**src/rtl/alu_cmd_sequencer.sv**
```systemverilog
// alu_cmd_sequencer: buffers ALU commands in a small FIFO, issues them
// one at a time to the ALU and returns results (or timeouts) in order.
//
// Ports:
//   clk_i, reset_i          clock, synchronous active-high reset
//   cmd_valid_i/ready_o     command handshake, carries cmd_a/b/opcode_i
//   alu_a/b/opcode_o        operands to ALU, held stable while in flight
//   alu_start_o             one-cycle issue pulse
//   alu_result_i/done_i     registered ALU result and completion strobe
//   rsp_valid_o/ready_i     response handshake
//   rsp_result/opcode/error response payload (result 0 on timeout)
//   busy_o                  command in flight or queued

module alu_cmd_sequencer #(
  parameter int INPUT_DATA_BITS = 8,
  parameter int OPCODE_BITS     = 3,
  parameter int FIFO_DEPTH      = 4,
  parameter int TIMEOUT_CYCLES  = 16
) (
  input  logic                         clk_i,
  input  logic                         reset_i,
  input  logic                         cmd_valid_i,
  output logic                         cmd_ready_o,
  input  logic [INPUT_DATA_BITS-1:0]   cmd_a_i,
  input  logic [INPUT_DATA_BITS-1:0]   cmd_b_i,
  input  logic [OPCODE_BITS-1:0]       cmd_opcode_i,
  output logic [INPUT_DATA_BITS-1:0]   alu_a_o,
  output logic [INPUT_DATA_BITS-1:0]   alu_b_o,
  output logic [OPCODE_BITS-1:0]       alu_opcode_o,
  output logic                         alu_start_o,
  input  logic [2*INPUT_DATA_BITS-1:0] alu_result_i,
  input  logic                         alu_done_i,
  output logic                         rsp_valid_o,
  input  logic                         rsp_ready_i,
  output logic [2*INPUT_DATA_BITS-1:0] rsp_result_o,
  output logic [OPCODE_BITS-1:0]       rsp_opcode_o,
  output logic                         rsp_error_o,
  output logic                         busy_o
);

  localparam int IDB   = INPUT_DATA_BITS;
  localparam int OPB   = OPCODE_BITS;
  localparam int RW    = 2 * INPUT_DATA_BITS;
  localparam int PTR_W = $clog2(FIFO_DEPTH);
  localparam int CNT_W = $clog2(FIFO_DEPTH + 1);
  localparam int TMO_W = $clog2(TIMEOUT_CYCLES + 1);

  localparam logic [CNT_W-1:0] FULL_CNT = CNT_W'(FIFO_DEPTH);
  localparam logic [TMO_W-1:0] TMO_MAX  = TMO_W'(TIMEOUT_CYCLES);

  typedef struct packed {
    logic [IDB-1:0] a;
    logic [IDB-1:0] b;
    logic [OPB-1:0] op;
  } cmd_t;

  typedef enum logic [1:0] {
    IDLE  = 2'd0,
    ISSUE = 2'd1,
    WAIT  = 2'd2,
    RESP  = 2'd3
  } state_t;

  // ------------------------------------------------------------
  // Command FIFO
  // ------------------------------------------------------------
  cmd_t             fifo_mem [FIFO_DEPTH];
  logic [PTR_W-1:0] wr_ptr_q;
  logic [PTR_W-1:0] rd_ptr_q;
  logic [CNT_W-1:0] count_q;
  logic             push;
  logic             pop;
  logic             fifo_empty;
  cmd_t             push_cmd;
  cmd_t             head_cmd;

  state_t state_q;
  state_t state_d;

  assign fifo_empty  = (count_q == '0);
  assign cmd_ready_o = (count_q != FULL_CNT);
  assign push        = cmd_valid_i && cmd_ready_o;
  // Only IDLE drains the FIFO, so at most one command is ever in flight.
  assign pop         = (state_q == IDLE) && !fifo_empty;

  assign push_cmd.a  = cmd_a_i;
  assign push_cmd.b  = cmd_b_i;
  assign push_cmd.op = cmd_opcode_i;
  assign head_cmd    = fifo_mem[rd_ptr_q];

  // Storage needs no reset; occupancy is tracked by the count.
  always_ff @(posedge clk_i) begin
    if (push) begin
      fifo_mem[wr_ptr_q] <= push_cmd;
    end
  end

  // Power-of-two depth lets the pointers wrap by plain overflow.
  always_ff @(posedge clk_i) begin
    if (reset_i) begin
      wr_ptr_q <= '0;
      rd_ptr_q <= '0;
      count_q  <= '0;
    end else begin
      if (push) begin
        wr_ptr_q <= wr_ptr_q + 1'b1;
      end
      if (pop) begin
        rd_ptr_q <= rd_ptr_q + 1'b1;
      end
      unique case ({push, pop})
        2'b10:   count_q <= count_q + 1'b1;
        2'b01:   count_q <= count_q - 1'b1;
        default: count_q <= count_q;
      endcase
    end
  end

  // ------------------------------------------------------------
  // Issue / wait / respond FSM
  // ------------------------------------------------------------
  logic [IDB-1:0]   alu_a_q;
  logic [IDB-1:0]   alu_a_d;
  logic [IDB-1:0]   alu_b_q;
  logic [IDB-1:0]   alu_b_d;
  logic [OPB-1:0]   alu_op_q;
  logic [OPB-1:0]   alu_op_d;
  logic [TMO_W-1:0] tmo_q;
  logic [TMO_W-1:0] tmo_d;
  logic [RW-1:0]    rsp_res_q;
  logic [RW-1:0]    rsp_res_d;
  logic [OPB-1:0]   rsp_op_q;
  logic [OPB-1:0]   rsp_op_d;
  logic             rsp_err_q;
  logic             rsp_err_d;

  always_ff @(posedge clk_i) begin
    if (reset_i) begin
      state_q   <= IDLE;
      alu_a_q   <= '0;
      alu_b_q   <= '0;
      alu_op_q  <= '0;
      tmo_q     <= '0;
      rsp_res_q <= '0;
      rsp_op_q  <= '0;
      rsp_err_q <= 1'b0;
    end else begin
      state_q   <= state_d;
      alu_a_q   <= alu_a_d;
      alu_b_q   <= alu_b_d;
      alu_op_q  <= alu_op_d;
      tmo_q     <= tmo_d;
      rsp_res_q <= rsp_res_d;
      rsp_op_q  <= rsp_op_d;
      rsp_err_q <= rsp_err_d;
    end
  end

  always_comb begin
    state_d   = state_q;
    alu_a_d   = alu_a_q;
    alu_b_d   = alu_b_q;
    alu_op_d  = alu_op_q;
    tmo_d     = tmo_q;
    rsp_res_d = rsp_res_q;
    rsp_op_d  = rsp_op_q;
    rsp_err_d = rsp_err_q;

    unique case (state_q)
      IDLE: begin
        if (pop) begin
          alu_a_d  = head_cmd.a;
          alu_b_d  = head_cmd.b;
          alu_op_d = head_cmd.op;
          state_d  = ISSUE;
        end
      end
      ISSUE: begin
        tmo_d   = TMO_W'(1);
        state_d = WAIT;
      end
      WAIT: begin
        // Done is checked first so a late done still beats the timeout.
        if (alu_done_i) begin
          rsp_res_d = alu_result_i;
          rsp_op_d  = alu_op_q;
          rsp_err_d = 1'b0;
          state_d   = RESP;
        end else if (tmo_q == TMO_MAX) begin
          rsp_res_d = '0;
          rsp_op_d  = alu_op_q;
          rsp_err_d = 1'b1;
          state_d   = RESP;
        end else begin
          tmo_d = tmo_q + 1'b1;
        end
      end
      RESP: begin
        if (rsp_ready_i) begin
          state_d = IDLE;
        end
      end
      default: begin
        state_d = IDLE;
      end
    endcase
  end

  assign alu_a_o      = alu_a_q;
  assign alu_b_o      = alu_b_q;
  assign alu_opcode_o = alu_op_q;
  assign alu_start_o  = (state_q == ISSUE);
  assign rsp_valid_o  = (state_q == RESP);
  assign rsp_result_o = rsp_res_q;
  assign rsp_opcode_o = rsp_op_q;
  assign rsp_error_o  = rsp_err_q;
  assign busy_o       = (state_q != IDLE) || !fifo_empty;

endmodule

```
**config.mk**
```make
export PLATFORM = ihp-sg13g2
export DESIGN_NAME = alu_cmd_sequencer
export DESIGN_NICKNAME = d
export VERILOG_FILES = /design/src/rtl/alu_cmd_sequencer.sv
export SDC_FILE = /design/constraint.sdc
export NUM_CORES = 1
export LEC_CHECK = 0
export BUFFER_PORTS_ARGS = -buffer_cell sg13g2_buf_2
export CORE_MARGIN = 20
export CORE_UTILIZATION = 41
export DETAILED_ROUTE_END_ITERATION = 6
export GPL_TIMING_DRIVEN = 0
export PLACE_DENSITY = 0.58
export SYNTH_ARGS = -nofsm -noshare
export SYNTH_HDL_FRONTEND = slang
export SYNTH_SLANG_ARGS = --single-unit
```
**constraint.sdc**
```tcl
create_clock -name clk_i -period 1.9 [get_ports clk_i]
set_input_delay 0.19 -clock clk_i [delete_from_list [all_inputs] [get_ports clk_i]]
set_output_delay 0.19 -clock clk_i [all_outputs]
set_load 0.005 [all_outputs]
```
==> results of run 1 <==
-- layer usage --
| metal | vias up | GRT usage [%] | part of all wire [%] |
|---|---|---|---|
| Metal1 | 2204 | - | - |
| Metal2 | 1791 | 16.24 | 54 |
| Metal3 | 22 | 11.18 | 45 |
| Metal4 | 2 | 0.02130 | 0.45 |
| Metal5 | - | 0 | 0.0098 |
-- cells in the final DEF (no fill, tap or decap) --
cell           count
mux2_1            83
inv_1              8
buf_8             41
nor2_1            10
dlygate4sd3_1     16
o21ai_1           26
or2_1              1
a22oi_1            1
nor2_2             3
nand2_1           14
a221oi_1           2
nor4_1             2
a21oi_1            6
a21o_1            17
nor2b_2            1
mux4_1            19
or3_1              1
buf_16            17
nor3_2             1
nand2b_1          18
and3_1             2
buf_2             95
buf_4              6
and2_1            21
nand3b_1          24
nor3_1             7
a21oi_2            1
tiehi            129
dfrbpq_1         129
nand3_1            5
xnor2_1            4
or2_2              1
buf_1             31
nor2b_1           12
-- flip-flops by register name (all words and copies together) (netlist names), 2 cells and up --
| signal | count |
|---|---|
| alu_a_o | 8 |
| alu_b_o | 8 |
| alu_opcode_o | 3 |
| count_q | 3 |
| fifo_mem | 76 |
| rd_ptr_q | 2 |
| rsp_opcode_o | 3 |
| rsp_result_o | 16 |
| state_q | 2 |
| tmo_q | 5 |
| wr_ptr_q | 2 |
-- what timing repair did --
| action | in CTS | in global routing |
|---|---|---|
| endpoints found under the hold margin | 15 | 1 |
| gates resized for setup | 4 | 5 |
| endpoints found under the setup margin | 30 | 33 |
| hold buffers | 15 | 1 |
-- metrics by stage --
step / setup slack, ns / total power [W] / hold slack (ns)
final: 0.1678 / 0.009364 / 0.04077
after global routing: 0.02441 / 0.009681 / 0.01480
after CTS: 0.004634 / 0.009419 / 0.001203
after detailed placement: -0.1312 / 0.005885 / 0.2921
after global placement: 0.6553 / 0.005810 / 0.2877
after floorplan: 0.8415 / 0.005523 / 0.2852
-- Yosys cell counts, types with 2 or more instances --
cell type and instances:
xnor2_1 4, nand3_1 5, buf_8 8, nand2b_1 18, and3_1 2, a21o_1 17
nand2_1 14, buf_2 7, nor2_1 10, inv_1 7, buf_4 6, and2_1 21
dfrbpq_1 129, o21ai_1 26, mux4_1 19, a221oi_1 2, nor2_2 3, a21oi_1 6
nor3_1 7, nand3b_1 24, buf_1 13, nor4_1 2, nor2b_1 12, mux2_1 83
-- power groups by stage --
stage / combinational [W] / sequential (W) / clock, W
after detailed placement: 0.00114 / 0.00475 / 0
after floorplan: 0.000853 / 0.00467 / 0
final: 0.00116 / 0.00471 / 0.00350
after global routing: 0.00126 / 0.00476 / 0.00366
after global placement: 0.00109 / 0.00472 / 0
after CTS: 0.00117 / 0.00472 / 0.00353
-- worst paths after layout --
check,startpoint,endpoint,depth (start not counted)
max,count_q[0]$_SDFFE_PP0P_,fifo_mem[3][16]$_DFFE_PP_,10
min,cmd_b_i[7],fifo_mem[3][10]$_DFFE_PP_,2
max reg2reg,count_q[0]$_SDFFE_PP0P_,fifo_mem[3][16]$_DFFE_PP_,10
min reg2reg,rsp_result_o[14]$_SDFFE_PP0P_,rsp_result_o[14]$_SDFFE_PP0P_,2
-- area by class of cell --
cell class              count  area (µm²)  area share (%)
tie cells                 129       936.2           6.451
flip-flops and latches    129        6320           43.54
clock inverters             1       5.443         0.03750
multi-input cells         282        4041           27.84
clock buffers              49        1504           10.36
inverters                   7       38.10          0.2625
plain buffers              35       479.0           3.300
repair buffers            122        1190           8.201
-- kinds of logic after synthesis --
logic type,share of synthesized area (%)
DFF,58.06
and+or+nand+nor,10.95
muxes,20.49
AOI/OAI and AO/OA,5.151
buffers and inverters,4.751
xor gates and xnor gates,0.5334
other,0.06668
==> reports/qor.csv, run 1 <==
stage,metric,value,unit
timing,drv_fanout,1,
pwr,sw_frac_of_total,17.50,%
pwr,p_seq_share,50.3,%
setup_path,r2r_slack,0.17,ns
cells_and_area,stdcell_area,14510,µm²
cells_and_area,antennaDiodeCount,0,
cells_and_area,drive_above_1_share,22.02,%
timing,fmax,577.3,MHz
global_route,grtUsageTotal,6.723,%
global_route,grt_pass1_wl,31300,µm
setup_path,critPathRequiredTime,2.14,ns
floorplan,num_rows,42,
clocking,cts_buffers,49,
routing,drc,0,
routing,wire_per_inst,27.11,µm
timing,rsz0062_at_grt,false,
global_route,gr-total-overflow,0,
synth,ys_top_cells_by_area,"dfrbpq_1 58%, mux2_1 14%, mux4_1 6.7%",
synth,seq_area_frac_synth,58.06,%
setup_path,critPathTopFamily,buffers and inverters,
placement,port_buffers,79,
timing,setup_violations,0,
clocking,cts_setup_buffers,0,
floorplan,initial_core_util,42.13,%
clocking,clkLatencyLatePin,0.37,ns
timing,finalClockSkew,0.005216,ns
timing,period_share,91.17,%
pwr,power_switching,0.001639,W
clocking,htree_num_levels,5,
setup_path,cp-start-kind,flop,
cells_and_area,num-nets-final,795,
pwr,ir_drop,0.008073,V
timing,hold_violations,0,
pwr,power.leakage,824.2,nW
routing,wl_metal4,92,µm
timing,tns,0,ns
synth,ys_warn_count,1,
pwr,share_comb_of_total_power,12.4,%
status,violations,max-fanout violations,
placement,post-dp-hpwl,15210,µm
setup_path,cp.arrival,1.98,ns
floorplan,fp.dieW,202.9,µm
floorplan,die_h,202.9,µm
cells_and_area,layout.cells.non_filler,754,
clocking,numClockSinks,129,
pwr,p_per_area,645.2,nW/µm²
routing,wl,20440,µm
setup_path,cp.buffers_inverters,6,
cells_and_area,nFillCells,1319,
setup_path,crit_slowest_cell,dfrbpq_1,
synth,syn_area_per_cell,23.97,µm²
timing,period_minus_slack,1.732,ns
floorplan,tap_cells,0,
floorplan,coreArea,25830,µm²
clocking,clk_pin_slew,0.02,ns
flow_run,max-cap-violations,0,
setup_path,worstPathCellList,buf_16 -> buf_1 -> nor2_1 -> a21oi_2 -> and3_1 -> buf_8 -> buf_2 -> buf_8 -> buf_2 -> mux2_1,
synth,yosysTopAreaCellShare,58.06,%
pwr,cell_internal_pwr,0.007724,W
routing,dr.pass1.iters,4,
synth,synth_top_area_cell,dfrbpq_1,
routing,viasPerCell,5.330,
routing,wl_metal2,11050,µm
synth,synth.distinct_cells,33,
global_route,grt_pass1_vias,4500,
placement,place_congestion,0.5231,
floorplan,die-area,41180,µm²
synth,synth_cells,454,
setup_path,path_class,reg2reg,
timing,slew_violations,0,
hold_path,hold_path.class,in2reg,
pwr,clkPwrFrac,37.3,%
floorplan,pin_count,83,
status,status,finished with violations,
clocking,root_buffer,buf_8,
routing,metal3_length,9296,µm
routing,ant_nets,0,
placement,place_inst,688,
timing,maxSlewHeadroom,81.93,%
cells_and_area,area_growth,33.34,%
setup_path,crit_path_end_kind,flop,
placement,placedInstanceArea,12730,µm²
clocking,clk_path_buf_depth,3,
routing,drtIter0Drc,151,
cells_and_area,utilization,56.18,%
global_route,grt_max_degree,17,
synth,syn-cell-area,10880,µm²
synth,synth_seq_cells,129,
timing,tightest_slew,0.4532,ns
routing,vias,4019,
synth,synthFlopType,dfrbpq_1,
clocking,cts_tree,built,
global_route,antenna_found_initial,0,
setup_path,slowest_delay,0.21,ns
setup_path,worstPathMaxFanout,8,
Note: power is estimated with default switching activity, not from simulation.
==> run 2, diff against run 1 <==
--- a/config.mk
+++ b/config.mk
@@ -6,7 +6,7 @@
 export NUM_CORES = 1
 export LEC_CHECK = 0
 export BUFFER_PORTS_ARGS = -buffer_cell sg13g2_buf_2
-export CORE_MARGIN = 20
+export CORE_MARGIN = 25
 export CORE_UTILIZATION = 41
 export DETAILED_ROUTE_END_ITERATION = 6
 export GPL_TIMING_DRIVEN = 0
==> run 2 against run 1 <==
- the flow still finishes with violations (max-fanout violations)
- via count rose by 1.5%
- sequential cell count did not move
- count of clock-buffer cells in the layout did not move
- setup slack barely moved
- hold slack got worse by 0.020 ns
- critical path type unchanged
- critical endpoint is now fifo_mem[3][11]$_DFFE_PP_
- largest power group unchanged
==> reports/qor.csv, run 2 (synthesized netlist as in run 1, its figures left out) <==
stage,metric,value,unit,change
hold_path,hold_path.class,in2reg,,unchanged
global_route,antenna_found_initial,0,,unchanged
floorplan,tap_cells,0,,unchanged
global_route,grt_util_metal2,15.20,%,was 16.24%
global_route,busiest_layer,Metal2,,unchanged
routing,wire_per_inst,27.72,µm,was 27.11 µm
floorplan,num_rows,42,,unchanged
clocking,clkLatencyLatePin,0.37,ns,about the same
pwr,p_seq_share,50.4,%,was 50.3%
cells_and_area,largest_register,fifo_mem,,unchanged
routing,vias,4080,,was 4019
timing,drv_fanout,1,,unchanged
hold_path,min_to,rsp_result_o[6]$_SDFFE_PP0P_,,was fifo_mem[3][10]$_DFFE_PP_
timing,tns,0,ns,unchanged
placement,post-dp-hpwl,15520,µm,was 15210 µm
floorplan,coreArea,25760,µm²,was 25830 µm²
global_route,grt_max_degree,17,,unchanged
pwr,cell_internal_pwr,0.007724,W,about the same
flow_run,max-cap-violations,0,,unchanged
setup_path,cp-start-kind,flop,,unchanged
setup_path,cp.arrival,1.98,ns,about the same
cells_and_area,num-nets-final,794,,was 795
global_route,metal3_usage,10.46,%,was 11.18%
cells_and_area,layout_common_cells,"129 x dfrbpq_1, 129 x tiehi, 95 x buf_2",,unchanged
cells_and_area,area_growth,33.19,%,was 33.34%
clocking,cts_tree,built,,unchanged
timing,period_share,91.18,%,was 91.17%
timing,period_minus_slack,1.732,ns,about the same
cells_and_area,largest_reg_flops,76,,unchanged
routing,drc,0,,unchanged
cells_and_area,layout.cells.non_filler,753,,was 754
clocking,numClockSinks,129,,unchanged
cells_and_area,nFillCells,1316,,was 1319
global_route,grt_pass1_wl,31900,µm,was 31300 µm
timing,rsz0062_at_grt,false,,unchanged
pwr,clkPwrFrac,37.2,%,was 37.3%
global_route,gr-total-overflow,0,,unchanged
routing,metal3_length,9593,µm,was 9296 µm
clocking,htree_num_levels,5,,unchanged
setup_path,crit_path_end_kind,flop,,unchanged
pwr,share_comb_of_total_power,12.4,%,about the same
clocking,root_buffer,buf_8,,unchanged
setup_path,critPathRequiredTime,2.15,ns,was 2.14 ns
placement,port_buffers,79,,unchanged
timing,slew_violations,0,,unchanged
status,status,finished with violations,,unchanged
setup_path,r2r_slack,0.17,ns,about the same
routing,ant_nets,0,,unchanged
placement,place_congestion,0.5402,,was 0.5231
setup_path,worstPathCellList,buf_16 -> buf_1 -> nor2_1 -> a21oi_2 -> and3_1 -> buf_8 -> buf_2 -> buf_8 -> buf_2 -> mux2_1,,unchanged
setup_path,slowest_delay,0.21,ns,about the same
pwr,power_switching,0.001633,W,was 0.001639 W
timing,tightest_slew,0.4745,ns,was 0.4532 ns
clocking,cts_buffers,49,,unchanged
routing,dr.pass1.iters,4,,unchanged
global_route,grtUsageTotal,6.295,%,was 6.723%
pwr,ir_drop,0.008257,V,was 0.008073 V
pwr,sw_frac_of_total,17.45,%,was 17.50%
placement,place_inst,688,,unchanged
floorplan,fp.dieW,212.9,µm,was 202.9 µm
floorplan,pin_count,83,,unchanged
cells_and_area,drive_above_1_share,22.05,%,was 22.02%
routing,wl_metal4,63,µm,was 92 µm
global_route,grt.metal4_usage,0,%,was 0.02130%
setup_path,startpoint,count_q[0]$_SDFFE_PP0P_,,unchanged
global_route,grt_pass1_vias,4508,,was 4500
timing,setup_violations,0,,unchanged
setup_path,regToRegEndpoint,fifo_mem[3][11]$_DFFE_PP_,,was fifo_mem[3][16]$_DFFE_PP_
setup_path,path_class,reg2reg,,unchanged
hold_path,hold_depth,3,,was 2
routing,wl_metal2,11220,µm,was 11050 µm
status,violations,max-fanout violations,,unchanged
pwr,power.leakage,819.0,nW,was 824.2 nW
floorplan,die-area,45340,µm²,was 41180 µm²
setup_path,worstPathMaxFanout,8,,unchanged
routing,wl,20870,µm,was 20440 µm
clocking,clk_path_buf_depth,3,,unchanged
clocking,clk_pin_slew,0.02,ns,about the same
timing,maxSlewHeadroom,81.07,%,was 81.93%
timing,finalClockSkew,0.003483,ns,was 0.005216 ns
routing,drtIter0Drc,162,,was 151
setup_path,r2r-start,count_q[0]$_SDFFE_PP0P_,,unchanged
timing,fmax,577.2,MHz,was 577.3 MHz
cells_and_area,antennaDiodeCount,0,,unchanged
floorplan,initial_core_util,42.26,%,was 42.13%
setup_path,crit_slowest_cell,dfrbpq_1,,unchanged
setup_path,reg2reg_depth,10,,unchanged
routing,viasPerCell,5.418,,was 5.330
floorplan,die_h,212.9,µm,was 202.9 µm
clocking,cts_setup_buffers,0,,unchanged
hold_path,min-delay-start,alu_result_i[6],,was cmd_b_i[7]
pwr,p_per_area,645.5,nW/µm²,was 645.2 nW/µm²
timing,hold_violations,0,,unchanged
run 2: cell count changes in the layout (fill, tap and decap cells not counted):
| cell | change |
|---|---|
| dlygate4sd3_1 | -1 |
run 2: final cells by class:
class	instances	area [µm²]	share of cell area, %
flip-flops and latches	129	6320	43.59
multi-input cells	282	4041	27.87
clock buffers	49	1504	10.38
repair buffers	121	1174	8.098
tie cells	129	936.2	6.458
plain buffers	35	479.0	3.304
inverters	7	38.10	0.2628
clock inverters	1	5.443	0.03755
run 2: layer usage:
metal / part of all wire (%) / up-vias
Metal1: - / 2206
Metal2: 54 / 1859
Metal3: 46 / 15
Metal4: 0.30 / 0
Metal5: 0 / -
run 2: timing repair:
item	CTS	global route
endpoints found under the setup margin	32	30
hold buffers	14	1
resized for setup	4	5
cloned	0	0
pin swaps	0	0
endpoints found under the hold margin	14	1
run 2: metrics by stage:
stage | power [W] | hold WS (ns) | setup slack [ns] | cell area, µm² | util (%)
floorplan | 0.005523 | 0.2852 | 0.8415 | 11810 | -
CTS | 0.009423 | 0.0007601 | 0.03799 | 14470 | 56.18
finish | 0.009358 | 0.02107 | 0.1676 | 14500 | 56.28
detailed placement | 0.005893 | 0.2957 | -0.09841 | 12730 | 49.41
global placement | 0.005813 | 0.2882 | 0.6585 | 12530 | 48.65
global route | 0.009700 | 0.003841 | 0.02382 | 14500 | 56.28
run 2: critical path: cells and delay by family, from the launching register on:
| kind | cells | cell delay, ns |
|---|---|---|
| AOI/OAI and AO/OA | 1 | 0.15 |
| buffers and inverters | 6 | 0.77 |
| muxes | 1 | 0.20 |
| DFF | 1 | 0.21 |
| and+or+nand+nor | 2 | 0.28 |
run 2: how the worst max path moves through the flow:
stage | end | slack [ns] | depth (start not counted)
2_1_floorplan | fifo_mem[3][10]$_DFFE_PP_ | 0.84 | 7
3_3_place_gp | alu_b_o[2]$_SDFFE_PP0P_ | 0.66 | 6
3_5_place_dp | fifo_mem[3][11]$_DFFE_PP_ | -0.1 | 10
4_1_cts | fifo_mem[3][12]$_DFFE_PP_ | 0.04 | 10
5_1_grt | fifo_mem[3][11]$_DFFE_PP_ | 0.02 | 10
6_report | fifo_mem[3][11]$_DFFE_PP_ | 0.17 | 10
run 2: power groups by stage:
| stage | combinational [W] | sequential (W) | clock (W) |
|---|---|---|---|
| finish | 0.00116 | 0.00471 | 0.00348 |
| global route | 0.00127 | 0.00476 | 0.00367 |
| CTS | 0.00117 | 0.00472 | 0.00353 |
| detailed placement | 0.00114 | 0.00475 | 0 |
| global placement | 0.00109 | 0.00472 | 0 |
| floorplan | 0.000853 | 0.00467 | 0 |
==> run 3, diff against run 2 <==
--- a/config.mk
+++ b/config.mk
@@ -10,7 +10,7 @@
 export CORE_UTILIZATION = 41
 export DETAILED_ROUTE_END_ITERATION = 6
 export GPL_TIMING_DRIVEN = 0
-export PLACE_DENSITY = 0.58
+export PLACE_DENSITY = 0.68
 export SYNTH_ARGS = -nofsm -noshare
 export SYNTH_HDL_FRONTEND = slang
 export SYNTH_SLANG_ARGS = --single-unit
==> run 3 against run 2 <==
- the flow still finishes with violations (max-fanout violations)
- via count is essentially flat
- sequential power is essentially flat
- die area is the same
- largest power group unchanged
- count of clock-buffer cells in the layout is the same
- critical path type unchanged
==> reports/qor.csv, run 3 (synthesized netlist as in run 1, its figures left out) <==
stage,metric,value,unit,change
status,status,finished with violations,,unchanged
status,violations,max-fanout violations,,unchanged
floorplan,die_h,212.9,µm,unchanged
pwr,p_per_area,644.9,nW/µm²,was 645.5 nW/µm²
clocking,cts_tree,built,,unchanged
timing,hold_violations,0,,unchanged
pwr,power.leakage,818.9,nW,was 819.0 nW
setup_path,crit_slowest_cell,buf_1,,was dfrbpq_1
clocking,clk_path_buf_depth,3,,unchanged
setup_path,r2r-start,count_q[0]$_SDFFE_PP0P_,,unchanged
floorplan,initial_core_util,42.26,%,unchanged
cells_and_area,area_growth,33.31,%,was 33.19%
floorplan,coreArea,25760,µm²,unchanged
routing,metal3_length,9802,µm,was 9593 µm
setup_path,regToRegEndpoint,fifo_mem[2][12]$_DFFE_PP_,,was fifo_mem[3][11]$_DFFE_PP_
routing,wire_per_inst,27.52,µm,was 27.72 µm
setup_path,slowest_delay,0.24,ns,was 0.21 ns
routing,ant_nets,0,,unchanged
clocking,clk_pin_slew,0.02,ns,about the same
routing,wl_metal2,10760,µm,was 11220 µm
placement,post-dp-hpwl,15590,µm,was 15520 µm
timing,rsz0062_at_grt,false,,unchanged
setup_path,worstPathMaxFanout,8,,unchanged
global_route,grt_pass1_vias,4507,,was 4508
clocking,clkLatencyLatePin,0.37,ns,about the same
cells_and_area,largest_register,fifo_mem,,unchanged
placement,port_buffers,79,,unchanged
timing,setup_violations,0,,unchanged
floorplan,tap_cells,0,,unchanged
global_route,gr-total-overflow,0,,unchanged
timing,period_share,92.65,%,was 91.18%
global_route,grt_max_degree,17,,unchanged
clocking,cts_buffers,49,,unchanged
setup_path,critPathRequiredTime,2.15,ns,about the same
timing,period_minus_slack,1.760,ns,was 1.732 ns
hold_path,hold_path.class,in2reg,,unchanged
timing,tightest_slew,0.4627,ns,was 0.4745 ns
setup_path,crit_top_cell,buf_1,,
floorplan,pin_count,83,,unchanged
timing,fmax,568.1,MHz,was 577.2 MHz
setup_path,startpoint,count_q[0]$_SDFFE_PP0P_,,unchanged
placement,place_inst,688,,unchanged
timing,slew_violations,0,,unchanged
cells_and_area,layout.cells.non_filler,754,,was 753
placement,placedInstanceArea,12730,µm²,unchanged
setup_path,path_class,reg2reg,,unchanged
cells_and_area,drive_above_1_share,21.75,%,was 22.05%
setup_path,reg2reg_depth,10,,unchanged
routing,wl,20750,µm,was 20870 µm
clocking,htree_num_levels,5,,unchanged
cells_and_area,antennaDiodeCount,0,,unchanged
timing,drv_fanout,1,,unchanged
routing,dr.pass1.iters,4,,unchanged
placement,place_congestion,0.5600,,was 0.5402
setup_path,cp-start-kind,flop,,unchanged
pwr,ir_drop,0.007082,V,was 0.008257 V
flow_run,max-cap-violations,0,,unchanged
clocking,cts_setup_buffers,0,,unchanged
global_route,grtUsageTotal,6.240,%,was 6.295%
global_route,grt_pass1_wl,31940,µm,was 31900 µm
timing,maxSlewHeadroom,81.55,%,was 81.07%
routing,drc,0,,unchanged
floorplan,num_rows,42,,unchanged
cells_and_area,stdcell_area,14510,µm²,was 14500 µm²
routing,top_layer,Metal4,,unchanged
timing,finalClockSkew,0.01321,ns,was 0.003483 ns
floorplan,fp.dieW,212.9,µm,unchanged
routing,wl_metal4,189,µm,was 63 µm
setup_path,r2r_slack,0.14,ns,was 0.17 ns
setup_path,crit_path_end_kind,flop,,unchanged
routing,drtIter0Drc,174,,was 162
routing,viasPerCell,5.414,,was 5.418
clocking,root_buffer,buf_8,,unchanged
cells_and_area,num-nets-final,795,,was 794
cells_and_area,layout_common_cells,"129 x dfrbpq_1, 129 x tiehi, 93 x buf_2",,"was 129 x dfrbpq_1, 129 x tiehi, 95 x buf_2"
cells_and_area,largest_reg_flops,76,,unchanged
global_route,antenna_found_initial,0,,unchanged
clocking,numClockSinks,129,,unchanged
setup_path,endpoint,fifo_mem[2][12]$_DFFE_PP_,,was fifo_mem[3][11]$_DFFE_PP_
floorplan,die-area,45340,µm²,unchanged
routing,vias,4082,,was 4080
setup_path,worstPathCellList,buf_16 -> buf_1 -> nor2_1 -> a21oi_2 -> nand3b_1 -> buf_4 -> buf_2 -> buf_8 -> buf_1 -> mux2_1,,was buf_16 -> buf_1 -> nor2_1 -> a21oi_2 -> and3_1 -> buf_8 -> buf_2 -> buf_8 -> buf_2 -> mux2_1
setup_path,cp.arrival,2.01,ns,was 1.98 ns
## run 3: cell types whose count changed in the layout (fill, tap and decap cells not counted), sizes merged
| cell | delta |
|---|---|
| dlygate4sd3 | +1 |
## run 3: per-stage QoR
step	setup slack (ns)	hold WS (ns)	setup TNS, ns	utilization (%)	total power (W)
finish	0.1397	0.02656	0	56.33	0.009358
global route	0.01284	0.001277	0	56.33	0.009699
CTS	0.06950	0.0002756	0	56.07	0.009414
detailed placement	-0.1355	0.2895	-1.370	49.41	0.005891
global placement	0.6485	0.2886	0	48.65	0.005809
floorplan	0.8415	0.2852	0	-	0.005523
## run 3: how the worst min path moves through the flow
stage	slack [ns]	end	cells after the start	start
after floorplan	0.29	rsp_result_o[15]$_SDFFE_PP0P_	2	rsp_result_o[15]$_SDFFE_PP0P_
after global placement	0.29	rsp_result_o[6]$_SDFFE_PP0P_	2	rsp_result_o[6]$_SDFFE_PP0P_
after detailed placement	0.29	rsp_result_o[6]$_SDFFE_PP0P_	2	rsp_result_o[6]$_SDFFE_PP0P_
after CTS	0.0003	rsp_result_o[9]$_SDFFE_PP0P_	3	alu_result_i[9]
after global routing	0.001	fifo_mem[3][8]$_DFFE_PP_	2	cmd_b_i[5]
final	0.03	rsp_result_o[12]$_SDFFE_PP0P_	3	alu_result_i[12]
## run 3: critical path, delay by kind of cell (launching register included)
kind,cells,cell delay [ns]
mux,1,0.22
compound gates,1,0.15
simple gates,2,0.22
flops,1,0.20
buf+inv,6,0.85
## run 3: what timing repair did
| item | CTS | global route |
|---|---|---|
| hold buffers | 12 | 4 |
| setup endpoints to repair | 32 | 16 |
| endpoints found under the hold margin | 12 | 4 |
| gates resized for setup | 5 | 2 |
| pin swaps | 0 | 0 |
## run 3: layout make-up
cell class                      instances  area (µm²)
Timing Repair Buffer                  122        1187
Tie cell                              129       936.2
Clock inverter                          1       5.443
Inverter                                7       38.10
Sequential cell                       129        6320
Fill cell                            1324       11250
Multi-Input combinational cell        282        4041
Buffer                                 35       479.0
Clock buffer                           49        1504
## run 3: power by group
part / internal [W] / switching (W)
Sequential: 0.00451 / 0.000214
Combinational: 0.000726 / 0.000440
Clock: 0.00249 / 0.000980
Total: 0.00772 / 0.00163
## run 3: layer usage
layer,global-route usage [%],vias up
Metal5,0,-
Metal4,0,0
Metal3,10.71,34
Metal2,14.63,1843
Metal1,-,2205
